$ cat config.mk
export PLATFORM = ihp-sg13g2
export DESIGN_NAME = calculator_param
export DESIGN_NICKNAME = d
export VERILOG_FILES = /design/src/rtl/calc_pkg.sv /design/src/rtl/calc_alu.sv /design/src/rtl/calculator_param.sv
export SDC_FILE = /design/constraint.sdc
export NUM_CORES = 1
export LEC_CHECK = 0
export ABC_AREA = 1
export CAP_MARGIN = 10
export CELL_PAD_IN_SITES_DETAIL_PLACEMENT = 1
export CELL_PAD_IN_SITES_GLOBAL_PLACEMENT = 1
export CORE_UTILIZATION = 49
export CTS_CLUSTER_DIAMETER = 50
export CTS_CLUSTER_SIZE = 6
export DETAILED_ROUTE_END_ITERATION = 12
export DONT_BUFFER_PORTS = 1
export PLACE_DENSITY_LB_ADDON = 0.15
export SKIP_LAST_GASP = 1
export SYNTH_ARGS = -nofsm -noshare
export SYNTH_HDL_FRONTEND = slang
export SYNTH_SLANG_ARGS = --single-unit
$ cat constraint.sdc
create_clock -name clk -period 2.74 [get_ports clk]
set_input_delay 0.137 -clock clk [delete_from_list [all_inputs] [get_ports clk]]
set_output_delay 0.137 -clock clk [all_outputs]
set_load 0.005 [all_outputs]
$ cat src/rtl/calc_pkg.sv
// Shared op-code constants and FSM state encoding for the parameterised calculator.
package calc_pkg;

   localparam int unsigned OPW = 3;
   localparam int unsigned CSW = 4;

   localparam logic [OPW-1:0] OP_ADD = 3'd0;
   localparam logic [OPW-1:0] OP_SUB = 3'd1;
   localparam logic [OPW-1:0] OP_AND = 3'd2;
   localparam logic [OPW-1:0] OP_OR  = 3'd3;
   localparam logic [OPW-1:0] OP_XOR = 3'd4;
   localparam logic [OPW-1:0] OP_SHL = 3'd5;
   localparam logic [OPW-1:0] OP_SHR = 3'd6;
   localparam logic [OPW-1:0] OP_MUL = 3'd7;

   // Codes double as the 7-segment state display value
   typedef enum logic [CSW-1:0] {
      S_IDLE = 4'd0,
      S_LOAD = 4'd1,
      S_EXEC = 4'd2,
      S_MUL  = 4'd3,
      S_WB   = 4'd4,
      S_DONE = 4'd5
   } state_e;

endpackage

$ cat src/rtl/calc_alu.sv
// Combinational ALU plus one shift-add multiply step (MSB-first).
module calc_alu
   import calc_pkg::*;
#(
   parameter int unsigned WIDTH = 8,
   parameter int unsigned SHW   = $clog2(WIDTH)
) (
   input  logic [OPW-1:0]     op,
   input  logic [WIDTH-1:0]   a,
   input  logic [WIDTH-1:0]   b,
   input  logic [2*WIDTH-1:0] acc,
   input  logic               mbit,
   output logic [WIDTH-1:0]   result,
   output logic               carry,
   output logic [2*WIDTH-1:0] acc_next
);

   logic [WIDTH:0]   sum;
   logic [SHW-1:0]   shamt;

   assign sum      = {1'b0, a} + {1'b0, b};
   assign shamt    = b[SHW-1:0];
   assign acc_next = (acc << 1) + (mbit ? {{WIDTH{1'b0}}, a} : '0);

   // For MUL the result reflects the accumulator after this step
   always_comb begin
      result = '0;
      carry  = 1'b0;
      case (op)
         OP_ADD: begin
            result = sum[WIDTH-1:0];
            carry  = sum[WIDTH];
         end
         OP_SUB: begin
            result = a - b;
            carry  = (a < b);
         end
         OP_AND: result = a & b;
         OP_OR:  result = a | b;
         OP_XOR: result = a ^ b;
         OP_SHL: result = a << shamt;
         OP_SHR: result = a >> shamt;
         OP_MUL: begin
            result = acc_next[WIDTH-1:0];
            carry  = |acc_next[2*WIDTH-1:WIDTH];
         end
         default: begin
            result = '0;
            carry  = 1'b0;
         end
      endcase
   end

endmodule

$ cat src/rtl/calculator_param.sv
// Multi-cycle calculator: operand latch, ALU/iterative multiply, registered write-back.
module calculator_param
   import calc_pkg::*;
#(
   parameter int unsigned WIDTH = 8,
   parameter int unsigned SHW   = $clog2(WIDTH)
) (
   input  logic             clk,
   input  logic             rst,
   input  logic             go,
   input  logic [2:0]       op,
   input  logic [WIDTH-1:0] in1,
   input  logic [WIDTH-1:0] in2,
   output logic [WIDTH-1:0] out,
   output logic             flag_c,
   output logic             flag_z,
   output logic             busy,
   output logic             done,
   output logic [3:0]       CS
);

   localparam int unsigned CNTW = $clog2(WIDTH + 1);

   state_e             state;
   logic [WIDTH-1:0]   a_q;
   logic [WIDTH-1:0]   b_q;
   logic [OPW-1:0]     opr_q;
   logic [WIDTH-1:0]   r_q;
   logic               rc_q;
   logic [2*WIDTH-1:0] acc_q;
   logic [CNTW-1:0]    cnt_q;

   logic               mbit;
   logic [WIDTH-1:0]   alu_result;
   logic               alu_carry;
   logic [2*WIDTH-1:0] acc_next;

   // Multiplier bit for this step: counter WIDTH..1 selects B[WIDTH-1]..B[0]
   assign mbit = |(b_q & (WIDTH'(1) << (cnt_q - CNTW'(1))));
   assign CS   = state;

   calc_alu #(
      .WIDTH (WIDTH),
      .SHW   (SHW)
   ) u_alu (
      .op       (opr_q),
      .a        (a_q),
      .b        (b_q),
      .acc      (acc_q),
      .mbit     (mbit),
      .result   (alu_result),
      .carry    (alu_carry),
      .acc_next (acc_next)
   );

   always_ff @(posedge clk or negedge rst) begin
      if (!rst) begin
         state  <= S_IDLE;
         a_q    <= '0;
         b_q    <= '0;
         opr_q  <= '0;
         r_q    <= '0;
         rc_q   <= 1'b0;
         acc_q  <= '0;
         cnt_q  <= '0;
         out    <= '0;
         flag_c <= 1'b0;
         flag_z <= 1'b0;
         busy   <= 1'b0;
         done   <= 1'b0;
      end else begin
         done <= 1'b0;
         case (state)
            S_IDLE: begin
               if (go) begin
                  a_q   <= in1;
                  b_q   <= in2;
                  opr_q <= op;
                  busy  <= 1'b1;
                  state <= S_LOAD;
               end
            end
            S_LOAD: state <= S_EXEC;
            S_EXEC: begin
               if (opr_q == OP_MUL) begin
                  acc_q <= '0;
                  cnt_q <= CNTW'(WIDTH);
                  state <= S_MUL;
               end else begin
                  r_q   <= alu_result;
                  rc_q  <= alu_carry;
                  state <= S_WB;
               end
            end
            S_MUL: begin
               acc_q <= acc_next;
               cnt_q <= cnt_q - CNTW'(1);
               if (cnt_q <= CNTW'(1)) begin
                  r_q   <= alu_result;
                  rc_q  <= alu_carry;
                  state <= S_WB;
               end
            end
            S_WB: begin
               out    <= r_q;
               flag_c <= rc_q;
               flag_z <= (r_q == '0);
               done   <= 1'b1;
               state  <= S_DONE;
            end
            S_DONE: begin
               busy  <= 1'b0;
               state <= S_IDLE;
            end
            default: begin
               busy  <= 1'b0;
               state <= S_IDLE;
            end
         endcase
      end
   end

endmodule

==> run_results.csv, run 1 <==
group,metric,value,unit
timing,holdWs,0.283,ns
global_routing,overflow,0,
timing,maxSlewViolCount,0,
cts,clkSlewWorstSetupHoldPaths,0.03,ns
yosys,synth_area,7580,um2
timing,tns,0,ns
cts,cts_tree,"built",
yosys,seq_area_frac_synth,0.401,
layout,final_nets,665,
floorplanning,rows,32,
cts,ctsHtreeMaxLevel,4,
detailed_routing,routed-wl-metal4,483,um
floorplanning,top_level_ports,38,
detailed_routing,via_per_inst,6.30,
detailed_routing,drtIter0Drc,223,
cts,insertion_delay,0.34,ns
min_path,hp-start,"in2[1]",
yosys,ys_ff_latch,62,
detailed_routing,wirelength,17.3,mm
yosys,synth.area.mux_share,0.00958,
yosys,synthFlopType,"dfrbpq_1",
layout,final_util,0.554,
timing,fmaxAchievable,0.415,GHz
yosys,synth_comb_area_leader,"simple AND/OR/NAND/NOR gates",
cts,clk_path_buf_depth,2,
yosys,syn_inst,601,
placed_design,hpwlAfterDp,13.0,mm
timing,tightest_slew,0.642,ns
cts,numCtsBuffers,17,
setup_path,crit_path_start,"cnt_q[0]$_DFFE_PN0P_",
detailed_routing,wl_metal2,8.78,mm
layout,stdcell_area,8300,um2
floorplanning,initial_core_util,0.506,
setup_path,setup.worst_path.end_class,"register",
detailed_routing,routedWlPerCell,27.0,um
setup_path,cpPeakStageDelay,0.26,ns
detailed_routing,drc,0,
run_status,outcome,"complete, but fails checks",
global_routing,grt_pass1_wl,27.9,mm
setup_path,cpMostUsedCell,"nand2_2",
floorplanning,core_area,15000,um2
timing,skew,0.00727,ns
min_path,worstHoldPathType,"primary input to register",
setup_path,rr_endpoint,"rc_q$_DFFE_PN0P_",
timing,hold_viol,0,
timing,fin_crit,2.41,ns
detailed_routing,ant_nets,0,
yosys,yosysWarnings,1,
global_routing,antenna_found_initial,0,
floorplanning,taps,0,
global_routing,grt_pass1_vias,4310,
pwr,power_leakage,392,nW
yosys,synth_compound_area_frac,0.163,
floorplanning,die-area,25400,um2
setup_path,crit_fanout,8,
detailed_routing,drtPass1Iterations,5,
detailed_routing,vias,4051,
timing,rsz0062_at_grt,"no",
cts,numClockSinks,62,
cts,ctsResizeCount,0,
setup_path,crit_type,"register to register",
yosys,postSynthAreaPerCell,12.6,um2
timing,drv_fanout,1,
yosys,synth_xor_xnor_area_share,0.0287,
yosys,syn_nets,623,
pwr,powerDensity,574,nW/um2
run_status,violations,"max-fanout violations",
timing,slew_headroom,0.744,
setup_path,r2r-start,"cnt_q[0]$_DFFE_PN0P_",
global_routing,grt_usage,0.0948,
detailed_routing,wl_metal3,8.05,mm
setup_path,endpoint,"rc_q$_DFFE_PN0P_",
run,max-cap-violations,0,
setup_path,cp_slowest_cell,"dfrbpq_1",
layout,area_growth,9.55,%
timing,fin_crit_sh,0.880,
placed_design,gp_congestion,0.484,
yosys,ys_types,33,
layout,drive_gt1_frac,0.0684,
placed_design,port_buffers,0,
setup_path,start_kind,"register",
cts,cts_root_buffer,"buf_4",
floorplanning,die_height,159,um
setup_path,crit_arrival,2.63,ns
placed_design,place_area,7470,um2
pwr,ir_drop,11.3,mV
yosys,yosys.area_share.simple,0.299,
setup_path,crit_required,2.95,ns
pwr,p_total,0.00477,W
setup_path,reg2reg_slack,0.33,ns
global_routing,grt_max_degree,63,
floorplanning,die_w,159,um
timing,setup_viol,0,
layout,diodes,0,
setup_path,worstRegToRegCells,29,
[state kept, by name (all words and copies together), names as in the netlist]
| signal | count |
|---|---|
| busy | 1 |
| cnt_q | 4 |
| b_q | 8 |
| rc_q | 1 |
| acc_q | 15 |
| CS | 3 |
| opr_q | 3 |
| flag_c | 1 |
| a_q | 8 |
| r_q | 8 |
| done | 1 |
| out | 8 |
| flag_z | 1 |
[critical path, delay by kind of cell, from the launching register on]
family          cells  cell delay, ns
buf+inv             1            0.07
flops               1            0.26
compound gates      2            0.24
simple gates       26            1.73
[cell usage after synthesis (all sizes together) (5+ instances only)]
cell / number / area (um2)
a21oi: 62 / 568
a221oi: 5 / 72.6
a22oi: 18 / 195
buf: 32 / 269
dfrbpq: 62 / 3040
inv: 87 / 474
nand2: 103 / 809
nand2b: 8 / 78.0
nand3: 32 / 290
nand4: 8 / 87.1
nor2: 80 / 602
nor2b: 11 / 103
nor3: 21 / 198
o21ai: 40 / 363
xnor2: 10 / 145
xor2: 5 / 72.6
[cell families after synthesis]
logic type	after synthesis
flip-flops	62
other	1
buffers and inverters	119
AO/OA/AOI/OAI	128
AND/OR/NAND/NOR	272
XOR/XNOR	15
multiplexers	4
[cells in the final DEF (no fill, tap or decap), types with 8 or more instances in the layout]
cell           Yosys  final
nand4_1            8      8
nand2_2           17     17
nor3_1            20     20
a21oi_1           61     61
dfrbpq_1          62     62
inv_1             87     89
o21ai_1           40     40
buf_1             26     34
nor2_1            74     74
xnor2_1           10     10
buf_8              1     16
dlygate4sd3_1      0     21
a22oi_1           18     18
nor2b_1           10     10
nand2_1           86     86
nand3_1           32     32
[how the worst min path moves through the flow]
| stage | slack (ns) | endpoint | cells past startpoint |
|---|---|---|---|
| 4_1_cts | 0.27 | b_q[1]$_DFFE_PN0P_ | 3 |
| 5_1_grt | 0.26 | b_q[1]$_DFFE_PN0P_ | 3 |
| 3_5_place_dp | 0.26 | b_q[1]$_DFFE_PN0P_ | 2 |
| 2_1_floorplan | 0.23 | CS[0]$_DFFE_PN0P_ | 0 |
| 3_3_place_gp | 0.25 | a_q[0]$_DFFE_PN0P_ | 2 |
| 6_report | 0.28 | b_q[1]$_DFFE_PN0P_ | 3 |
[layer usage]
layer | up-vias | share of wire | GRT usage
Metal1 | 2080 | - | -
Metal2 | 1898 | 0.51 | 0.232
Metal3 | 71 | 0.46 | 0.155
Metal4 | 2 | 0.028 | 0.00142
Metal5 | - | 0.0010 | 0
[area by class of cell]
class                   instances  area, um2
fillers                      1082       6680
multi-input cells             419       3790
flip-flops and latches         62       3040
repair buffers                 55        590
inverters                      87        474
clock buffers                  17        392
clock inverters                 2       10.9
tie cells                       1       7.26
[per-stage QoR]
stage | cells | setup slack [ns]
floorplan | 601 | 0.660
global placement | 591 | 0.521
detailed placement | 591 | 0.386
CTS | 631 | 0.331
global route | 643 | 0.0239
finish | 643 | 0.328
[what timing repair did]
action,in CTS,in global routing
hold buffers,21,0
endpoints found under the setup margin,0,1
setup buffers,0,1
endpoints found under the hold margin,83,0
[power by group]
| part | switching (W) | total (W) | internal, W |
|---|---|---|---|
| combinational | 0.00135 | 0.00204 | 0.000689 |
| sequential | 0.000265 | 0.00203 | 0.00176 |
| clock | 0.000264 | 0.000706 | 0.000441 |
| total | 0.00188 | 0.00477 | 0.00289 |
No activity file was read; power rests on OpenSTA's default activity.
==> inputs of run 2 (changes only) <==
==> constraint.sdc (replaced) <==
create_clock -name clk -period 2.74 [get_ports clk]
set_input_delay 0.548 -clock clk [delete_from_list [all_inputs] [get_ports clk]]
set_output_delay 0.548 -clock clk [all_outputs]
set_load 0.005 [all_outputs]
==> run 2 against run 1 <==
The flow still finishes with violations (max-fanout violations). Non-clock buffer count fell by 32. Final cell count fell by 5.0%. Global-route usage fell by 0.11 points. Sequential power barely moved. Register-to-register slack barely moved.
==> run_results.csv, run 2 (same netlist as run 1, synthesis figures left out) <==
group,metric,value,unit
run_status,outcome,"complete, but fails checks",
run_status,violations,"max-fanout violations",
layout,area_growth,3.97,%
setup_path,crit_path_start,"cnt_q[0]$_DFFE_PN0P_",
min_path,worstHoldPathType,"register to register",
pwr,p_int,0.00287,W
global_routing,antenna_found_initial,0,
timing,slew_headroom,0.749,
setup_path,cp_top_family,"simple AND/OR/NAND/NOR gates",
floorplanning,die_w,159,um
cts,hold_buffers,0,
detailed_routing,via_per_inst,6.39,
placed_design,port_buffers,0,
setup_path,crit_fanout,8,
timing,fmaxAchievable,0.415,GHz
cts,cts_root_buffer,"buf_4",
layout,layout_common_cells,"inv_1, nand2_1, nor2_1, dfrbpq_1, a21oi_1",
cts,clk_path_buf_depth,2,
detailed_routing,drtIter0Drc,215,
timing,skew,0.00548,ns
layout,largest_register,"acc_q",
timing,fin_crit_sh,0.879,
run,max-cap-violations,0,
timing,maxSlewViolCount,0,
floorplanning,taps,0,
floorplanning,core_area,15000,um2
pwr,power_leakage,414,nW
placed_design,dp.cells,591,
pwr,power_frac_comb,0.423,
detailed_routing,wirelength,16.7,mm
pwr,pwr-share-clk,0.149,
setup_path,r2r-start,"cnt_q[0]$_DFFE_PN0P_",
cts,clkSlewWorstSetupHoldPaths,0.03,ns
cts,cts_tree,"built",
global_routing,grt_pass1_wl,27.5,mm
placed_design,dp_slack,0.386,ns
min_path,hp-start,"acc_q[11]$_DFFE_PN0P_",
setup_path,cpPeakStageDelay,0.26,ns
cts,numCtsBuffers,17,
cts,numClockSinks,62,
pwr,p_sw,0.00186,W
detailed_routing,drc,0,
cts,cts_setup_buffers,0,
global_routing,overflow,0,
detailed_routing,vias,3905,
floorplanning,rows,32,
global_routing,grt_pass1_vias,4247,
floorplanning,top_level_ports,38,
layout,largest_reg_flops,15,
layout,drive_gt1_frac,0.0720,
cts,ctsResizeCount,0,
pwr,ir_drop,10.3,mV
global_routing,grt_max_degree,63,
setup_path,cp_slowest_cell,"dfrbpq_1",
global_routing,grt_usage,0.0937,
pwr,p_total,0.00473,W
timing,hold_viol,0,
placed_design,hpwlAfterDp,13.0,mm
cts,ctsHtreeMaxLevel,4,
floorplanning,die-area,25400,um2
layout,final_common_cell,"inv_1",
setup_path,crit_type,"register to register",
floorplanning,die_height,159,um
timing,tightest_slew,0.630,ns
detailed_routing,ant_nets,0,
layout,num-fill-cells,1099,
layout,final_cells,611,
cts,insertion_delay,0.33,ns
timing,fin_crit,2.41,ns
floorplanning,initial_core_util,0.506,
setup_path,cpMostUsedCell,"nand2_2",
layout,diodes,0,
pwr,power_frac_seq,0.428,
setup_path,crit_buf_inv,1,
pwr,switching_share,0.393,
timing,rsz0062_at_grt,"no",
timing,drv_fanout,1,
pwr,powerDensity,601,nW/um2
setup_path,start_kind,"register",
timing,layout_setup_ws,0.330,ns
setup_path,setup.worst_path.end_class,"register",
detailed_routing,routedWlPerCell,27.4,um
layout,final_nets,633,
setup_path,crit_required,2.95,ns
timing,setup_viol,0,
setup_path,crit_arrival,2.62,ns
placed_design,gp_congestion,0.484,
timing,tns,0,ns
detailed_routing,drtPass1Iterations,4,
## run 2: path summary, 6_finish.rpt
check	slack (ns)	cells past startpoint	end
max	0.33	29	rc_q$_DFFE_PN0P_
min	0.29	2	acc_q[11]$_DFFE_PN0P_
max reg2reg	0.33	29	rc_q$_DFFE_PN0P_
min reg2reg	0.29	2	acc_q[11]$_DFFE_PN0P_
max in group asynchronous	2.38	0	r_q[0]$_DFFE_PN0P_
min in group asynchronous	0.32	0	cnt_q[3]$_DFFE_PN0P_
## run 2: final cells by class
cell class	instances	area, um2	share of cell area
multi-input cells	419	3790	0.481
inverters	87	474	0.0601
clock buffers	17	392	0.0497
clock inverters	2	10.9	0.00138
flip-flops and latches	62	3040	0.385
tie cells	1	7.26	0.000921
repair buffers	23	167	0.0212
## run 2: per-stage QoR
| step | hold WS (ns) | area [um2] | utilization |
|---|---|---|---|
| 6_report | 0.291 | 7880 | 0.526 |
| 5_1_grt | 0.303 | 7880 | 0.526 |
| 4_1_cts | 0.296 | 7870 | 0.526 |
| 3_5_place_dp | 0.286 | 7470 | 0.499 |
| 3_3_place_gp | 0.282 | 7470 | 0.499 |
| 2_1_floorplan | 0.268 | 7580 | - |
## run 2: layer usage
metal   vias up  wire length [um]  track usage
Metal2     1840              8530        0.227
Metal5        -                 0            0
Metal4        0               384      0.00142
Metal1     2013                 -            -
Metal3       52              7800        0.155
## run 2: power groups by stage
stage / Sequential (W) / Combinational (W) / Clock, W
after global placement: 0.00203 / 0.00190 / 0
after CTS: 0.00203 / 0.00198 / 0.000726
after global routing: 0.00207 / 0.00226 / 0.000769
after floorplan: 0.00187 / 0.00161 / 0
after detailed placement: 0.00204 / 0.00196 / 0
final: 0.00203 / 0.00200 / 0.000707
## run 2: tightest hold or removal path, stage by stage, from the launching register on
cell and delay, ns:
dfrbpq_1 0.18, nand2_1 0.04, o21ai_1 0.04
==> inputs of run 3 (changes only) <==
--- a/config.mk
+++ b/config.mk
@@ -18,4 +18,5 @@
 export SKIP_LAST_GASP = 1
 export SYNTH_ARGS = -nofsm -noshare
 export SYNTH_HDL_FRONTEND = slang
+export SYNTH_HIERARCHICAL = 1
 export SYNTH_SLANG_ARGS = --single-unit
==> run 3 against run 2 <==
The flow still finishes with violations (max-fanout violations). Via count increased by 1.6%. Global-route usage decreased by 0.32 points. Die area increased by 0.79%. Final cell count increased by 2.0%. Non-clock buffer count increased by 2. Critical path type unchanged. Sequential share of layout area decreased by 1.1 points. Critical path depth decreased by 2. Fmax decreased by 3.0%. Synthesized cell count decreased by 1.2%. Utilization increased by 1.3 points. Largest cell class unchanged. Register-to-register slack got worse by 0.07 ns.
==> run_results.csv, run 3 <==
group,metric,value,unit
floorplanning,initial_core_util,0.509,
run,max-cap-violations,0,
cts,numCtsBuffers,17,
detailed_routing,drtPass1Iterations,4,
timing,skew,0.00602,ns
cts,clkSlewWorstSetupHoldPaths,0.03,ns
timing,fin_crit,2.48,ns
yosys,yosysWarnings,4,
timing,slew_headroom,0.714,
global_routing,grt_usage,0.0905,
yosys,syn_nets,616,
detailed_routing,wirelength,16.6,mm
floorplanning,rows,32,
floorplanning,core_area,15000,um2
detailed_routing,vias,3968,
pwr,powerDensity,605,nW/um2
pwr,p_sw,0.00188,W
layout,final_common_cell,"nand2_1",
floorplanning,die_height,160,um
timing,tns,0,ns
timing,rsz0062_at_grt,"no",
pwr,power_leakage,403,nW
cts,numClockSinks,62,
layout,diodes,0,
cts,cts_tree,"built",
timing,fin_crit_sh,0.907,
layout,largest_reg_flops,15,
setup_path,crit_fanout,8,
timing,drv_fanout,1,
layout,final_cells,623,
placed_design,gp_congestion,0.498,
cts,insertion_delay,0.33,ns
detailed_routing,via_per_inst,6.37,
cts,clk_path_buf_depth,2,
placed_design,place_area,7680,um2
detailed_routing,routed-wl-metal4,516,um
layout,largest_register,"acc_q",
layout,area_growth,5.85,%
layout,drive_gt1_frac,0.0738,
floorplanning,top_level_ports,38,
detailed_routing,wl_metal3,7.35,mm
yosys,syn_inst,594,
layout,regArea,3040,um2
timing,setup_viol,0,
pwr,switching_share,0.383,
setup_path,start_kind,"register",
layout,final_util,0.539,
global_routing,grt_max_degree,63,
floorplanning,taps,0,
detailed_routing,drc,0,
setup_path,crit_arrival,2.69,ns
setup_path,setup.worst_path.end_class,"register",
yosys,postSynthAreaPerCell,12.9,um2
timing,fmaxAchievable,0.403,GHz
placed_design,port_buffers,0,
detailed_routing,wl_metal2,8.76,mm
global_routing,antenna_found_initial,0,
setup_path,crit_type,"register to register",
layout,multi_input_area,3950,um2
detailed_routing,drtIter0Drc,241,
cts,ctsHtreeMaxLevel,4,
global_routing,overflow,0,
layout,final_nets,645,
setup_path,crit_required,2.95,ns
setup_path,reg2reg_slack,0.26,ns
cts,hold_buffers,0,
cts,cts_root_buffer,"buf_4",
detailed_routing,ant_nets,0,
layout,stdcell_area,8100,um2
timing,maxSlewViolCount,0,
run_status,violations,"max-fanout violations",
floorplanning,die-area,25600,um2
pwr,power_frac_seq,0.426,
layout,num-fill-cells,1107,
yosys,synth_area,7650,um2
layout,layout_common_cells,"nand2_1, inv_1, dfrbpq_1, o21ai_1, nor2_1",
run_status,outcome,"complete, but fails checks",
timing,hold_viol,0,
pwr,ir_drop,13.7,mV
timing,tightest_slew,0.716,ns
detailed_routing,top_layer,"Metal4",
floorplanning,die_w,160,um
min_path,worstHoldPathType,"register to register",
global_routing,grt_pass1_vias,4090,
placed_design,dp.cells,602,
pwr,power_frac_comb,0.431,
placed_design,hpwlAfterDp,12.8,mm
global_routing,grt_pass1_wl,26.6,mm
pwr,p_int,0.00303,W
detailed_routing,routedWlPerCell,26.7,um
pwr,pwr-share-clk,0.143,
==> run 3: worst max-delay path, stage by stage (launching register included) <==
cell      delay, ns
dfrbpq_1       0.24
nor2_2         0.11
nand2_1        0.11
xnor2_1        0.12
inv_1          0.06
nand2_1        0.07
nand2_2        0.08
nand3_1        0.15
o21ai_1        0.19
nand2_1        0.10
nand2_2        0.05
nand2_2        0.05
nand2_2        0.05
nand2_2        0.05
nand2_2        0.04
nand2_2        0.06
nand2_2        0.07
nand3_1        0.13
nor2b_2        0.11
nand2b_1       0.09
nand2_1        0.06
nand2_2        0.06
nor2_2         0.06
nand3_1        0.07
nand2_1        0.05
nand2_1        0.05
nor2_1         0.07
a21oi_1        0.04
==> run 3: power groups by stage <==
stage	clock (W)	sequential [W]	combinational, W
floorplan	0	0.00199	0.00162
global placement	0	0.00209	0.00200
detailed placement	0	0.00210	0.00209
CTS	0.000718	0.00210	0.00210
global route	0.000758	0.00214	0.00239
finish	0.000702	0.00209	0.00212
==> run 3: stage by stage <==
stage          power, W  setup WS, ns  hold WS (ns)
2_1_floorplan   0.00361         0.565         0.269
3_3_place_gp    0.00409         0.368         0.283
3_5_place_dp    0.00419         0.180         0.285
4_1_cts         0.00492         0.128         0.294
5_1_grt         0.00528       0.00678         0.306
6_report        0.00491         0.256         0.291
==> run 3: path summary, 6_finish.rpt <==
check	end	depth (start not counted)	startpoint
max	rc_q$_DFFE_PN0P_	27	cnt_q[1]$_DFFE_PN0P_
min	r_q[1]$_DFFE_PN0P_	2	r_q[1]$_DFFE_PN0P_
max reg2reg	rc_q$_DFFE_PN0P_	27	cnt_q[1]$_DFFE_PN0P_
min reg2reg	r_q[1]$_DFFE_PN0P_	2	r_q[1]$_DFFE_PN0P_
max in group asynchronous	b_q[1]$_DFFE_PN0P_	0	rst
min in group asynchronous	b_q[2]$_DFFE_PN0P_	0	rst
==> run 3: final cells by class <==
cell class,instances,share of cell area
flip-flops and latches,62,0.375
clock inverters,2,0.00134
multi-input cells,422,0.487
inverters,94,0.0645
clock buffers,17,0.0484
tie cells,1,0.000896
repair buffers,25,0.0226
==> run 3: timing repair <==
item	CTS	global route
setup buffers	0	2
gates resized for setup	0	3
setup endpoints to repair	0	1
==> run 3: per-layer routing <==
metal | global-route usage | vias to the layer above
Metal1 | - | 2037
Metal2 | 0.235 | 1858
Metal3 | 0.138 | 73
Metal4 | 0.000531 | 0
Metal5 | 0 | -
